<file path="src/rtl/alarm_pkg.sv">
// Shared types and time limits for the clock/alarm block (time counter and alarm sound controller).
// Latency: n/a (declarations only).
// Backpressure: n/a.
package alarm_pkg;

  // One BCD digit.
  typedef logic [3:0] bcd_t;

  // Largest legal value of each time field, in decimal.
  localparam int SEC_MAX  = 59;
  localparam int MIN_MAX  = 59;
  localparam int HOUR_MAX = 23;

  // Tens and ones digits of a two-digit decimal value.
  function automatic bcd_t bcd_tens(input int value);
    return bcd_t'(value / 10);
  endfunction

  function automatic bcd_t bcd_ones(input int value);
    return bcd_t'(value % 10);
  endfunction

endpackage

</file>
<file path="src/rtl/bcd_mod_counter.sv">
// Two-digit BCD modulo counter: counts 00..MAX and wraps back to 00.
// Latency: digits update on the clk edge that samples inc; wrap is combinational in that same cycle.
// Backpressure: none; every inc pulse is applied, clr wins over inc.
//
// Ports:
//   clk, rstn   clock and asynchronous active-low reset (digits -> 00)
//   clr         synchronous clear to 00, takes priority over inc
//   inc         advance by one on this edge
//   tens, ones  registered BCD digit pair
//   wrap        high when this inc takes the count from MAX back to 00 (carry to the next field)
module bcd_mod_counter
  import alarm_pkg::*;
#(
  parameter int MAX = 59
) (
  input  logic       clk,
  input  logic       rstn,
  input  logic       clr,
  input  logic       inc,
  output logic [3:0] tens,
  output logic [3:0] ones,
  output logic       wrap
);

  localparam bcd_t MAX_TENS = bcd_tens(MAX);
  localparam bcd_t MAX_ONES = bcd_ones(MAX);

  logic at_max;

  // A count at or past MAX (never reached from reset, but kept safe) wraps to 00,
  // so the outputs can only ever hold legal BCD in range.
  assign at_max = (tens > MAX_TENS) ||
                  ((tens == MAX_TENS) && (ones >= MAX_ONES));
  assign wrap   = inc & ~clr & at_max;

  always_ff @(posedge clk or negedge rstn) begin
    if (!rstn) begin
      tens <= 4'd0;
      ones <= 4'd0;
    end else if (clr) begin
      tens <= 4'd0;
      ones <= 4'd0;
    end else if (inc) begin
      if (at_max) begin
        tens <= 4'd0;
        ones <= 4'd0;
      end else if (ones >= 4'd9) begin
        tens <= tens + 4'd1;
        ones <= 4'd0;
      end else begin
        ones <= ones + 4'd1;
      end
    end
  end

endmodule

</file>
<file path="src/rtl/time_counter.sv">
// Time-of-day counter HH:MM:SS in BCD, driven by a CLK_HZ prescaler, with a set mode for minutes/hours.
// Latency: digits and sec_tick/min_tick change together one clk edge after the prescaler reaches CLK_HZ-1.
// Backpressure: none; inc_min/inc_hour pulses are applied on the edge that samples them (set mode only).
//
// Ports:
//   clk, rstn                 clock and asynchronous active-low reset (time 00:00:00, ticks low)
//   set_mode                  high: time frozen, seconds held at 00, inc_min/inc_hour enabled
//   inc_min, inc_hour         single-cycle debounced pulses, +1 minute / +1 hour in set mode
//   sec_tick                  one-cycle pulse in the cycle new digits of each second are visible
//   min_tick                  one-cycle pulse alongside sec_tick when seconds roll 59 -> 00
//   hourdec_now .. secone_now registered BCD digits of the current time
module time_counter
  import alarm_pkg::*;
#(
  parameter int CLK_HZ = 50_000_000
) (
  input  logic       clk,
  input  logic       rstn,
  input  logic       set_mode,
  input  logic       inc_min,
  input  logic       inc_hour,
  output logic       sec_tick,
  output logic       min_tick,
  output logic [3:0] hourdec_now,
  output logic [3:0] hourone_now,
  output logic [3:0] mindec_now,
  output logic [3:0] minone_now,
  output logic [3:0] secdec_now,
  output logic [3:0] secone_now
);

  localparam int            PW         = (CLK_HZ > 1) ? $clog2(CLK_HZ) : 1;
  localparam logic [PW-1:0] PRESC_LAST = PW'(CLK_HZ - 1);

  logic [PW-1:0] presc;
  logic          sec_due;
  logic          sec_wrap;
  logic          min_wrap;
  logic          min_inc;
  logic          hour_inc;
  logic          hour_wrap_unused;

  // A second elapses on the edge where the prescaler sits at its last count.
  // Gating with set_mode discards a tick that coincides with entering set mode.
  assign sec_due = ~set_mode & (presc == PRESC_LAST);

  always_ff @(posedge clk or negedge rstn) begin
    if (!rstn) begin
      presc <= '0;
    end else if (set_mode || sec_due) begin
      presc <= '0;
    end else begin
      presc <= presc + PW'(1);
    end
  end

  // Ticks are registered so they line up with the digit registers they describe.
  always_ff @(posedge clk or negedge rstn) begin
    if (!rstn) begin
      sec_tick <= 1'b0;
      min_tick <= 1'b0;
    end else begin
      sec_tick <= sec_due;
      min_tick <= sec_wrap;
    end
  end

  // In set mode the buttons drive minutes and hours directly and carries are
  // cut, so minutes wrap 59 -> 00 without touching the hour. While running the
  // buttons are ignored and only the carry chain advances the fields.
  assign min_inc  = set_mode ? inc_min  : sec_wrap;
  assign hour_inc = set_mode ? inc_hour : min_wrap;

  bcd_mod_counter #(
    .MAX (SEC_MAX)
  ) u_sec (
    .clk  (clk),
    .rstn (rstn),
    .clr  (set_mode),
    .inc  (sec_due),
    .tens (secdec_now),
    .ones (secone_now),
    .wrap (sec_wrap)
  );

  bcd_mod_counter #(
    .MAX (MIN_MAX)
  ) u_min (
    .clk  (clk),
    .rstn (rstn),
    .clr  (1'b0),
    .inc  (min_inc),
    .tens (mindec_now),
    .ones (minone_now),
    .wrap (min_wrap)
  );

  // Hours wrap 23 -> 00 with no further carry; the wrap output goes nowhere.
  bcd_mod_counter #(
    .MAX (HOUR_MAX)
  ) u_hour (
    .clk  (clk),
    .rstn (rstn),
    .clr  (1'b0),
    .inc  (hour_inc),
    .tens (hourdec_now),
    .ones (hourone_now),
    .wrap (hour_wrap_unused)
  );

endmodule

</file>
<file path="config.mk">
export PLATFORM = asap7
export DESIGN_NAME = time_counter
export DESIGN_NICKNAME = d
export VERILOG_FILES = /design/src/rtl/alarm_pkg.sv /design/src/rtl/bcd_mod_counter.sv /design/src/rtl/time_counter.sv
export SDC_FILE = /design/constraint.sdc
export NUM_CORES = 1
export LEC_CHECK = 0
export BUFFER_PORTS_ARGS = -buffer_cell BUFx2_ASAP7_75t_R
export CORE_MARGIN = 0.75
export CORE_UTILIZATION = 35
export CORNER = BC
export DETAILED_ROUTE_END_ITERATION = 12
export SLEW_MARGIN = 20
export SYNTH_ARGS = -nofsm -noshare
export SYNTH_HDL_FRONTEND = slang
export SYNTH_HIERARCHICAL = 1
export SYNTH_MINIMUM_KEEP_SIZE = 0
export SYNTH_SLANG_ARGS = --single-unit
export TNS_END_PERCENT = 30
</file>
<file path="constraint.sdc">
# times in ps, capacitances in fF
create_clock -name clk -period 779 [get_ports clk]
set_input_delay 116.85 -clock clk [delete_from_list [all_inputs] [get_ports clk]]
set_output_delay 116.85 -clock clk [all_outputs]
set_load 0.5 [all_outputs]
</file>
* Word-level counts from Yosys, hierarchy flattened
Cells that the tools add are included.
** Storage, ports and cells
- Logic and storage cells :: 65
- Register bits after elaboration :: 52
- Input port bits :: 5
** Operators by class
- $add $sub $neg :: 7
- $lt $le $gt $ge :: 7
- Reductions and logical operators :: 14
- Mux-type cells :: 19
- Equality and inequality tests :: 4
- Bitwise gates (word level) :: 5
** Operator list (count)
- 2-to-1 mux 4 bit :: 16
- adder 26 x 1 -> 26 bit, second input constant :: 1
- == test 26 bit, second input constant :: 1
- 2-to-1 mux 26 bit :: 1
- adder 4 x 1 -> 4 bit, second input constant :: 6
- >= comparator 4 bit, second input constant :: 3
- == test 4 x 3 -> 1 bit, second input constant :: 2
- > comparator 4 x 3 -> 1 bit, second input constant :: 2
- AND reduction 2 bit :: 3
- nonzero test 2 bit :: 3
- bitwise AND 1 bit :: 4
- == test 4 x 2 -> 1 bit, second input constant :: 1
- >= comparator 4 x 2 -> 1 bit, second input constant :: 1
- > comparator 4 x 2 -> 1 bit, second input constant :: 1
- logical OR 1 bit :: 4
- logical AND 1 bit :: 3
- nonzero test 3 bit :: 1
- 2-to-1 mux 1 bit :: 2
- inverter 1 bit :: 1

* Logic depth before layout (Yosys ltp)
Gate-level depths: netlist of run 1.
- Word-level depth :: 8
- Mapped depth :: 15
- Mapped depth without buffers :: 12

* Cells and area by module
The synthesis of run 1 kept the hierarchy.
** By module, submodules not included
- time_counter :: area each 20.645 um2, cells an instance 137, instances 1
- bcd_mod_counter (u_min ...) :: area each 7.902 um2, cells an instance 57, instances 2
- bcd_mod_counter (u_hour) :: area each 6.153 um2, cells an instance 50, instances 1

* Least setup slack after synthesis of run 1
Ideal clock, no wire load.
- Path kind :: register to register
- Start point :: register presc[19]
- End point :: register u_hour.ones[2]
- Required time :: 764.2 ps
- Path buffers :: 3
- Path slack :: 398.5 ps
- Period minus slack after synthesis :: 380.5 ps
- Arrival time :: 365.6 ps
- Cell stages (with the launch flop) :: 16
- Path through :: DFFASRHQNx1 -> OR5x1 -> OR4x1 -> OR5x1 -> NOR2x1 -> BUFx6f -> AND4x2 -> AO21x1 -> BUFx6f -> AND4x2 -> AO21x1 -> BUFx2 -> INVx1 -> AO21x1 -> XNOR2x2 -> AND3x1
** Between the ends
- Cells in the longest elaborated chain, start to end :: 7
** Ends and longest elaborated chain
- from (decl) :: line time_counter.sv:35 : logic [PW-1:0] presc;
- from (signal assigned) :: line time_counter.sv:53 : presc <= presc + PW'(1);
- == test 26 bit :: line time_counter.sv:45 : assign sec_due = ~set_mode & (presc == PRESC_LAST);
- bitwise AND 1 bit :: line time_counter.sv:45
- named net sec_due :: line time_counter.sv:36 : logic sec_due;
- bitwise AND 1 bit (2 in a row) :: line bcd_mod_counter.sv:34 : assign wrap = inc & ~clr & at_max;
- named net sec_wrap :: line time_counter.sv:37 : logic sec_wrap;
- 2-to-1 mux 1 bit :: line time_counter.sv:71 : assign min_inc = set_mode ? inc_min : sec_wrap;
- named net min_inc :: line time_counter.sv:39 : logic min_inc;
- bitwise AND 1 bit :: line bcd_mod_counter.sv:34
- named net min_wrap :: line time_counter.sv:38 : logic min_wrap;
- 2-to-1 mux 1 bit :: line time_counter.sv:72 : assign hour_inc = set_mode ? inc_hour : min_wrap;
- named net hour_inc :: line time_counter.sv:40 : logic hour_inc;
- to (signal assigned) :: line bcd_mod_counter.sv:51 : ones <= ones + 4'd1;
- to (decl) :: line bcd_mod_counter.sv:21 : output logic [3:0] ones,
The timed path passes the listed nets, and every way through them passes these cells.
A chain may end at the register's enable or synchronous reset.

* Final worst setup path of run 1
Ends and elaborated chain as after synthesis.

==> results.md, run 1 <==
- Run status: finished, final reports clean
- Hold Path Stages: 2
- Post-cts repair resize count: 0
- Avg WL per Cell: 1.66 um
- Drt first-iter violations: 42
- Worst r2r src: presc[19]$_DFF_PN0_
- Crit. End Element: flop
- Worst r2r path cells: 12
- DRC errors left: 0
- Final hold viol count: 0
- Total congestion overflow: 0
- Share of cells above drive strength 1: 0.290
- Post-synth design cell area: 42.5 sq um
- Io pins: 31
- Vias in the first global route: 2719
- Setup_tns: 0 ps
- Largest net degree at the start of global routing: 49
- Nets@finish: 371
- Die X: 12.5 um
- CP Class: reg -> reg
- Worst endpoint data arrival time: 451 ps
- PD cells: 2670 mW/mm^2
- Hold path start: presc[23]$_DFF_PN0_
- RSZ-0062 raised after global routing: false
- Area Overhead vs Synth: 13.0%
- First-pass GRT wire length: 1240 um
- CTS H-tree depth: 2
- Period minus WS final: 422 ps
- GPL Wtd Cong: 0.545
- Setup Skew: 3.61 ps
- Max Clk Rate: 2.37 GHz
- Peak VDD IR: 0.989 mV
- Hpwl dp: 538 um
- Crit path launch type: flop
- Pleak: 0.0224 uW
- Worst min path class: reg -> reg
- Flop2flop setup slack: 357 ps
- Drt first pass iters: 2
- IO Port Bufs: 26
- Die ar.: 157 sq um
- Vias per Instance: 6.47
- Post-Layout Cell Count: 446
- Clock Sinks: 48
- CTS tree: done
- Routed wire length: 740 um
- Worst relative slew slack: 0.482
- Worst-Margin Slew: 166 ps
- N_diodes: 0
- Root Buffer: BUFx4
- FF-to-FF End: u_hour/ones[2]$_DFFE_PN0P_
- Hold buffers post-CTS: 0
- Hold Path Sink: presc[23]$_DFF_PN0_
- Yosys warning total: 35
- TritonCTS Buffers: 5
- Routed Antenna Nets: 0
- Clock latency on the worst-skew pair: 44 ps
- DR vias: 2885
- Mean Syn Cell Area: 0.142 sq um
- Worst-path clk slew: 21 ps
- Core box area: 118 sq um
- Final setup viols: 0
- Mapped Cells: 300
- Die Height: 12.5 um
- Std cell rows: 40
- Tcrit/Tclk final: 0.541
- Post CTS Setup Buffer Count: 0
- Total GRT Usage: 0.0606
- Req. time, crit path: 809 ps
- Max Cap Viol: 0
- Placed Instances: 439
- CTS max path bufs: 2
- Max FO, Critical Path: 11
- Initial Utilization: 0.359
- Slew Viols, Final: 0
## through the flow
stage | worst slack [ps] | utilization | power (uW) | instance area, sq um | hold slack (ps)
4_1_cts | 359 | 0.406 | 130 | 48.0 | 48.5
3_5_place_dp | 346 | 0.399 | 75.9 | 47.2 | 48.1
2_1_floorplan | 400 | - | 73.3 | 44.6 | 45.9
5_1_grt | 344 | 0.406 | 134 | 48.0 | 51.2
3_3_place_gp | 353 | 0.399 | 75.7 | 47.2 | 48.3
6_report | 357 | 0.406 | 128 | 48.0 | 48.5
## layout by cell type (no fill, tap or decap), types with 9 or more instances in the layout
| master | count |
|---|---|
| DFFASRHQNx1 | 48 |
| TIEHIx1 | 48 |
| INVx1 | 34 |
| BUFx2 | 27 |
| NAND2x1 | 24 |
| AND3x1 | 19 |
| OR3x1 | 15 |
| OR2x2 | 15 |
| OR4x1 | 11 |
| NOR2x1 | 11 |
| OAI21x1 | 10 |
| AND2x2 | 9 |
| AO21x1 | 9 |
## routing by layer
metal / global-route usage / share of wire / wire length, um
M7: 0 / 0 / 0
M6: 0 / 0 / 0
M5: 0.0146 / 0.022 / 16
M4: 0.0143 / 0.059 / 44
M3: 0.122 / 0.52 / 382
M2: 0.145 / 0.40 / 296
## where the power goes
group          total (uW)  switching [uW]  internal (uW)
clock                54.0            28.2           25.8
sequential           56.6            2.98           53.6
combinational        17.7            10.9           6.75
## flip-flops by register name, indices dropped and copies added (netlist names)
| signal | count |
|---|---|
| u_min/ones | 4 |
| sec_tick | 1 |
| min_tick | 1 |
| u_sec/ones | 4 |
| presc | 26 |
| u_hour/ones | 4 |
| u_sec/tens | 3 |
| u_hour/tens | 2 |
| u_min/tens | 3 |
## layout make-up
cell class,count,area (sq um)
timing repair buffer,26,1.90
clock buffer,7,0.816
inverter,35,1.55
sequential,48,18.2
tie,56,2.45
multi-input combinational,194,20.8
tap,80,2.33
fill,599,70.4
## worst max path at each step
stage / startpoint / to / slack [ps] / cells past startpoint
after floorplan: presc[19]$_DFF_PN0_ / u_hour/ones[2]$_DFFE_PN0P_ / 400 / 15
final: presc[19]$_DFF_PN0_ / u_hour/ones[2]$_DFFE_PN0P_ / 357 / 12
after CTS: presc[19]$_DFF_PN0_ / u_hour/ones[2]$_DFFE_PN0P_ / 359 / 12
after global placement: set_mode / u_hour/ones[2]$_DFFE_PN0P_ / 353 / 11
after detailed placement: set_mode / u_hour/ones[2]$_DFFE_PN0P_ / 346 / 11
after global routing: presc[19]$_DFF_PN0_ / u_hour/ones[2]$_DFFE_PN0P_ / 344 / 12
## worst max-delay path, cell delays in order (launching register included)
cell and delay, ps:
DFFASRHQNx1 54, OR5x1 41, OR4x1 28, OR5x1 35
NOR2x1 35, AND4x2 34, AO21x1 38, AND4x2 32
AO21x1 27, INVx1 22, AO21x1 20, XNOR2x2 20
AND3x1 17
Power figures use the tool's default switching activity.
==> inputs of run 2 (changes only) <==
--- a/config.mk
+++ b/config.mk
@@ -5,6 +5,7 @@
 export SDC_FILE = /design/constraint.sdc
 export NUM_CORES = 1
 export LEC_CHECK = 0
+export ABC_AREA = 1
 export BUFFER_PORTS_ARGS = -buffer_cell BUFx2_ASAP7_75t_R
 export CORE_MARGIN = 0.75
 export CORE_UTILIZATION = 35
==> constraint.sdc (replaced) <==
# times in ps, capacitances in fF
create_clock -name clk -period 380 [get_ports clk]
set_input_delay 57 -clock clk [delete_from_list [all_inputs] [get_ports clk]]
set_output_delay 57 -clock clk [all_outputs]
set_load 0.5 [all_outputs]
==> run 2 against run 1 <==
Effect of this change:
- first-iteration DRC count shrank 45%
- global-route usage fell by 0.58 points
- die area rose by 13%
- power rose to 5.0 times the previous value
- fmax increased by 43%
- sequential power rose to 4.2 times the previous value
- register-to-register slack lost 270 ps
- count of clock-buffer cells in the layout is the same
- largest cell class unchanged
- synthesized cell count is 20% higher
- design area increased by 16%
==> results.md, run 2 <==
- TritonCTS Buffers: 5 (unchanged)
- Die Height: 13.3 um (was 12.5 um)
- Worst relative slew slack: 0.362 (was 0.482)
- DRC errors left: 0 (unchanged)
- Peak VDD IR: 4.89 mV (was 0.989 mV)
- Register name with the most flops: presc (unchanged)
- Nets@finish: 439 (was 371)
- Largest net degree at the start of global routing: 49 (unchanged)
- Post CTS Setup Buffer Count: 0 (unchanged)
- CP Class: reg -> reg (unchanged)
- Setup Skew: 2.44 ps (was 3.61 ps)
- CP peak stage delay: 55 ps (was 54 ps)
- Area Overhead vs Synth: 13.7% (was 13.0%)
- Hold buffers post-CTS: 0 (unchanged)
- Pleak: 0.0261 uW (was 0.0224 uW)
- Core box area: 137 sq um (was 118 sq um)
- Max Cap Viol: 0 (unchanged)
- CP cell instances: NOR2x1 -> AND2x2 -> NAND3x1 -> NOR2x1 -> AND3x1 -> AO21x1 -> AND3x1 -> AO21x1 -> NOR2x2 -> OR4x1 -> XOR2x2 -> NOR2x1 (was OR5x1 -> OR4x1 -> OR5x1 -> NOR2x1 -> AND4x2 -> AO21x1 -> AND4x2 -> AO21x1 -> INVx1 -> AO21x1 -> XNOR2x2 -> AND3x1)
- Max reg flops: 26 (unchanged)
- Cell mode on critical path: NOR2x1 (was AO21x1)
- Req. time, crit path: 410 ps (was 809 ps)
- Max Clk Rate: 3.39 GHz (was 2.37 GHz)
- Period minus WS final: 295 ps (was 422 ps)
- Root Buffer: BUFx4 (unchanged)
- Crit path launch type: flop (unchanged)
- Worst endpoint data arrival time: 325 ps (was 451 ps)
- Total congestion overflow: 0 (unchanged)
- PD cells: 11600 mW/mm^2 (was 2670 mW/mm^2)
- CTS tree: done (unchanged)
- Post-Route Utilization: 0.406 (about the same)
- Bufs and invs on worst path: 0 (was 1)
- Drt first-iter violations: 23 (was 42)
- Dpl cell area: 54.7 sq um (was 47.2 sq um)
- Io pins: 31 (unchanged)
- Die ar.: 177 sq um (was 157 sq um)
- Final hold viol count: 0 (unchanged)
- Mean Syn Cell Area: 0.136 sq um (was 0.142 sq um)
- Vias per Instance: 5.60 (was 6.47)
- Run status: finished, final reports clean (unchanged)
- Initial Utilization: 0.357 (was 0.359)
- CTS H-tree depth: 2 (unchanged)
- CP max-delay cell: DFFASRHQNx1 (unchanged)
- Drt first pass iters: 2 (unchanged)
- Std cell rows: 43 (was 40)
- Die X: 13.3 um (was 12.5 um)
- Worst-path clk slew: 19 ps (was 21 ps)
- Slew Viols, Final: 0 (unchanged)
- Crit path max-delay family: simple AND/OR/NAND/NOR gates (unchanged)
- RSZ-0062 raised after global routing: false (unchanged)
- CTS max path bufs: 2 (unchanged)
- Final setup viols: 0 (unchanged)
- Worst min path class: in -> async (was reg -> reg)
- Post-cts repair resize count: 0 (unchanged)
- Final Cell Area: 55.5 sq um (was 48.0 sq um)
- Tcrit/Tclk final: 0.776 (was 0.541)
- Crit. End Element: flop (unchanged)
- Post-synth design cell area: 48.8 sq um (was 42.5 sq um)
- Setup_tns: 0 ps (unchanged)
- Vias in the first global route: 2837 (was 2719)
- Post-Layout Cell Count: 520 (was 446)
- Leading cell type in the layout, fill and taps excluded: NOR2x1
- First-pass GRT wire length: 1270 um (was 1240 um)
- Mapped Cells: 359 (was 300)
- Share of cells above drive strength 1: 0.256 (was 0.290)
- GPL Wtd Cong: 0.524 (was 0.545)
- Total GRT Usage: 0.0547 (was 0.0606)
- Placed Instances: 513 (was 439)
- Worst-Margin Slew: 204 ps (was 166 ps)
- IO Port Bufs: 26 (unchanged)
- DR vias: 2911 (was 2885)
- Max FO, Critical Path: 6 (was 11)
- Routed Antenna Nets: 0 (unchanged)
- Avg WL per Cell: 1.42 um (was 1.66 um)
- Clock latency on the worst-skew pair: 43 ps (was 44 ps)
- Most frequent cells in the layout: NOR2x1 (74), NAND2x1 (53), DFFASRHQNx1 (48), TIEHIx1 (48), INVx1 (34) (was DFFASRHQNx1 (48), TIEHIx1 (48), INVx1 (34))
- N_diodes: 0 (unchanged)
- Yosys warning total: 35 (unchanged)
- Clock Sinks: 48 (unchanged)
- Hpwl dp: 565 um (was 538 um)
- Routed wire length: 737 um (was 740 um)
-- run 2: worst reg2reg max path: stages, from the launching register on --
cell and delay, ps:
DFFASRHQNx1 55, NOR2x1 19, AND2x2 21, NAND3x1 14
NOR2x1 17, AND3x1 22, AO21x1 18, AND3x1 18
AO21x1 19, NOR2x2 17, OR4x1 33, XOR2x2 23
NOR2x1 7
-- run 2: metrics by stage --
step	total power, uW	worst slack, ps	hold WS [ps]
floorplan	486	104	40.1
detailed placement	538	76.6	50.0
global route	670	75.2	44.9
finish	644	85.2	44.0
global placement	536	82.2	50.4
CTS	650	84.6	45.5
-- run 2: worst paths after layout --
| path | start | slack [ps] | endpoint | cells past startpoint |
|---|---|---|---|---|
| worst max-delay path | presc[21]$_DFF_PN0_ | 85 | u_hour/ones[3]$_DFFE_PN0P_ | 12 |
| worst min-delay path | rstn | 44 | presc[9]$_DFF_PN0_ | 1 |
| worst max register to register | presc[21]$_DFF_PN0_ | 85 | u_hour/ones[3]$_DFFE_PN0P_ | 12 |
| worst min register to register | presc[25]$_DFF_PN0_ | 51 | presc[25]$_DFF_PN0_ | 2 |
| max in group asynchronous | rstn | 304 | u_min/tens[2]$_DFFE_PN0P_ | 1 |
| min in group clk | set_mode | 46 | u_sec/tens[1]$_DFFE_PN0P_ | 4 |
-- run 2: where the power goes --
| part | switching (uW) | internal, uW | leakage, uW | total, uW |
|---|---|---|---|---|
| combinational | 149 | 148 | 0.0205 | 297 |
| sequential | 60.0 | 175 | 0.00499 | 235 |
| clock | 58.8 | 52.8 | 0.000652 | 112 |
| total | 268 | 376 | 0.0261 | 644 |
-- run 2: cell type report --
class                           instances  area, sq um
Fill cell                             736         81.2
Multi-Input combinational cell        249         27.1
Sequential cell                        48         18.2
Tie cell                               58         2.54
Tap cell                               86         2.51
Inverter                               46         2.46
Timing Repair Buffer                   26         1.90
Clock buffer                            7        0.816
-- run 2: metal layers --
| metal | routed length (um) | GRT usage |
|---|---|---|
| M3 | 369 | 0.111 |
| M6 | 0 | 0 |
| M7 | 0 | 0 |
| M4 | 36 | 0.0137 |
| M5 | 20 | 0.0160 |
| M2 | 311 | 0.126 |
==> inputs of run 3 (changes only) <==
==> constraint.sdc (replaced) <==
# times in ps, capacitances in fF
create_clock -name clk -period 290 [get_ports clk]
set_input_delay 43.5 -clock clk [delete_from_list [all_inputs] [get_ports clk]]
set_output_delay 43.5 -clock clk [all_outputs]
set_load 0.5 [all_outputs]
==> run 3 against run 2 <==
Effect of this change:
- clock skew is 1.2 ps higher
- routed wire length is 3.4% higher
- via count is 4.1% higher
- largest cell class unchanged
- register-to-register slack worse by 74 ps
- combinational power is 35% higher
- critical path depth stayed put
- count of clock-buffer cells in the layout is 1 lower
- power is 33% higher
- flip-flop and latch count stayed put
- fmax is 5.9% higher
- design area is 6.1% higher
==> results.md, run 3 (synthesis results as in run 2) <==
- DR vias: 3030 (was 2911)
- Die X: 13.3 um (unchanged)
- M2 WL: 320 um (was 311 um)
- Worst min path class: in -> async (unchanged)
- Worst-path clk slew: 22 ps (was 19 ps)
- RSZ-0062 raised after global routing: false (unchanged)
- N_diodes: 0 (unchanged)
- Total congestion overflow: 0 (unchanged)
- PD cells: 14600 mW/mm^2 (was 11600 mW/mm^2)
- Vias per Instance: 5.43 (was 5.60)
- Sequential fraction of design power: 0.354 (was 0.366)
- Largest net degree at the start of global routing: 49 (unchanged)
- Post-Layout Cell Count: 558 (was 520)
- Period minus WS final: 278 ps (was 295 ps)
- Leading cell type in the layout, fill and taps excluded: NOR2x1 (unchanged)
- Vias in the first global route: 2990 (was 2837)
- Register name with the most flops: presc (unchanged)
- Register Area: 18.2 sq um (unchanged)
- Nets@finish: 476 (was 439)
- CTS H-tree depth: 2 (unchanged)
- Crit. End Element: flop (unchanged)
- Clock latency on the worst-skew pair: 44 ps (was 43 ps)
- Final setup viols: 0 (unchanged)
- Req. time, crit path: 321 ps (was 410 ps)
- Worst-Margin Slew: 168 ps (was 204 ps)
- Slew Viols, Final: 0 (unchanged)
- Die Height: 13.3 um (unchanged)
- Routed Antenna Nets: 0 (unchanged)
- Io pins: 31 (unchanged)
- Root Buffer: BUFx4 (unchanged)
- Drt first-iter violations: 43 (was 23)
- IO Port Bufs: 26 (unchanged)
- Max reg flops: 26 (unchanged)
- Logic pwr share: 0.467 (was 0.461)
- Initial Utilization: 0.357 (unchanged)
- Final hold viol count: 0 (unchanged)
- Crit path max-delay family: simple AND/OR/NAND/NOR gates (unchanged)
- Design Power: 858 uW (was 644 uW)
- GPL Wtd Cong: 0.521 (was 0.524)
- Setup_tns: 0 ps (unchanged)
- Pleak: 0.0311 uW (was 0.0261 uW)
- Routed wire length: 762 um (was 737 um)
- First-pass GRT wire length: 1330 um (was 1270 um)
- M3 wire length: 401 um (was 369 um)
- Std cell rows: 43 (unchanged)
- Max Clk Rate: 3.59 GHz (was 3.39 GHz)
- Tcrit/Tclk final: 0.960 (was 0.776)
- Switching Fraction: 0.418 (was 0.416)
- Setup Skew: 3.62 ps (was 2.44 ps)
- Peak VDD IR: 6.03 mV (was 4.89 mV)
- Worst endpoint data arrival time: 309 ps (was 325 ps)
- CP max-delay cell: DFFASRHQNx1 (unchanged)
- Die ar.: 177 sq um (unchanged)
- Avg WL per Cell: 1.37 um (was 1.42 um)
- Share of cells above drive strength 1: 0.318 (was 0.256)
- TritonCTS Buffers: 5 (unchanged)
- Worst relative slew slack: 0.474 (was 0.362)
- Drt first pass iters: 2 (unchanged)
- Bufs and invs on worst path: 0 (unchanged)
- Multi-input gate area: 27.1 sq um (unchanged)
- Cell mode on critical path: NOR2x1 (unchanged)
- Clock Sinks: 48 (unchanged)
- WL M4: 23 um (was 36 um)
- Max FO, Critical Path: 6 (unchanged)
- CP Class: reg -> reg (unchanged)
- CP cell instances: NOR2x1 -> AND2x2 -> NAND3x1 -> NOR2x1 -> AND3x1 -> AO21x1 -> AND3x1 -> AO21x1 -> NOR2x2 -> OR4x1 -> XOR2x2 -> NOR2x1 (unchanged)
- Most frequent cells in the layout: NOR2x1 (74), NAND2x1 (53), DFFASRHQNx1 (48), TIEHIx1 (48), BUFx3 (36) (was NOR2x1 (74), NAND2x1 (53), DFFASRHQNx1 (48), TIEHIx1 (48), INVx1 (34))
- Max Cap Viol: 0 (unchanged)
- CTS max path bufs: 2 (unchanged)
- P_int: 499 uW (was 376 uW)
- Hold buffers post-CTS: 0 (unchanged)
- Hpwl dp: 604 um (was 565 um)
- Area Overhead vs Synth: 20.6% (was 13.7%)
- DRC errors left: 0 (unchanged)
- Core box area: 137 sq um (unchanged)
- CTS tree: done (unchanged)
- CP peak stage delay: 49 ps (was 55 ps)
- Clock share of power: 0.180 (was 0.173)
- Crit path launch type: flop (unchanged)
- Sw Pwr: 359 uW (was 268 uW)
- Placed Instances: 538 (was 513)
- Run status: finished, final reports clean (unchanged)
- Fillers: 737 (was 736)
- Total GRT Usage: 0.0567 (was 0.0547)
## run 3: power groups by stage
stage                     Clock, uW  Combinational (uW)  Sequential (uW)
after detailed placement          0                 400              310
after global routing            165                 422              307
after floorplan                   0                 340              297
final                           154                 400              303
after global placement            0                 398              309
after CTS                       158                 401              304
## run 3: final timing paths
check / startpoint / to / slack [ps] / cells after the start
max in group asynchronous: rstn / presc[23]$_DFF_PN0_ / 227 / 1
min in group clk: set_mode / u_sec/tens[2]$_DFFE_PN0P_ / 41 / 5
hold reg to reg: presc[25]$_DFF_PN0_ / presc[25]$_DFF_PN0_ / 52 / 3
hold / removal: rstn / presc[12]$_DFF_PN0_ / 24 / 1
setup / recovery: presc[21]$_DFF_PN0_ / u_hour/ones[3]$_DFFE_PN0P_ / 12 / 12
setup reg to reg: presc[21]$_DFF_PN0_ / u_hour/ones[3]$_DFFE_PN0P_ / 12 / 12
## run 3: timing repair
item | 4_1_cts | 5_1_grt
setup endpoints to repair | 0 | 2
resized for setup | 0 | 1
setup buffers | 0 | 12
## run 3: per-layer routing
| layer | GRT usage | vias to the layer above | part of all wire |
|---|---|---|---|
| M4 | 0.0139 | 26 | 0.030 |
| M2 | 0.126 | 1693 | 0.42 |
| M1 | - | 1248 | - |
| M6 | 0 | 0 | 0 |
| M3 | 0.121 | 63 | 0.53 |
| M5 | 0.0146 | 0 | 0.022 |
| M7 | 0 | - | 0 |
## run 3: layout make-up
| type | count | area share |
|---|---|---|
| well taps | 86 | 0.0426 |
| tie cells | 58 | 0.0431 |
| multi-input cells | 249 | 0.460 |
| repair buffers | 63 | 0.0881 |
| flip-flops and latches | 48 | 0.309 |
| clock buffers | 6 | 0.0126 |
| clock inverters | 2 | 0.00272 |
| inverters | 46 | 0.0421 |
## run 3: through the flow
| step | setup slack, ps | util | instance area (sq um) | hold WS (ps) |
|---|---|---|---|---|
| 2_1_floorplan | 13.8 | - | 51.0 | 26.6 |
| 3_3_place_gp | 11.1 | 0.416 | 56.9 | 49.2 |
| 3_5_place_dp | 5.52 | 0.416 | 56.9 | 49.7 |
| 4_1_cts | 3.04 | 0.423 | 57.8 | 30.1 |
| 5_1_grt | 0.578 | 0.431 | 58.9 | 28.5 |
| 6_report | 11.7 | 0.431 | 58.9 | 23.7 |
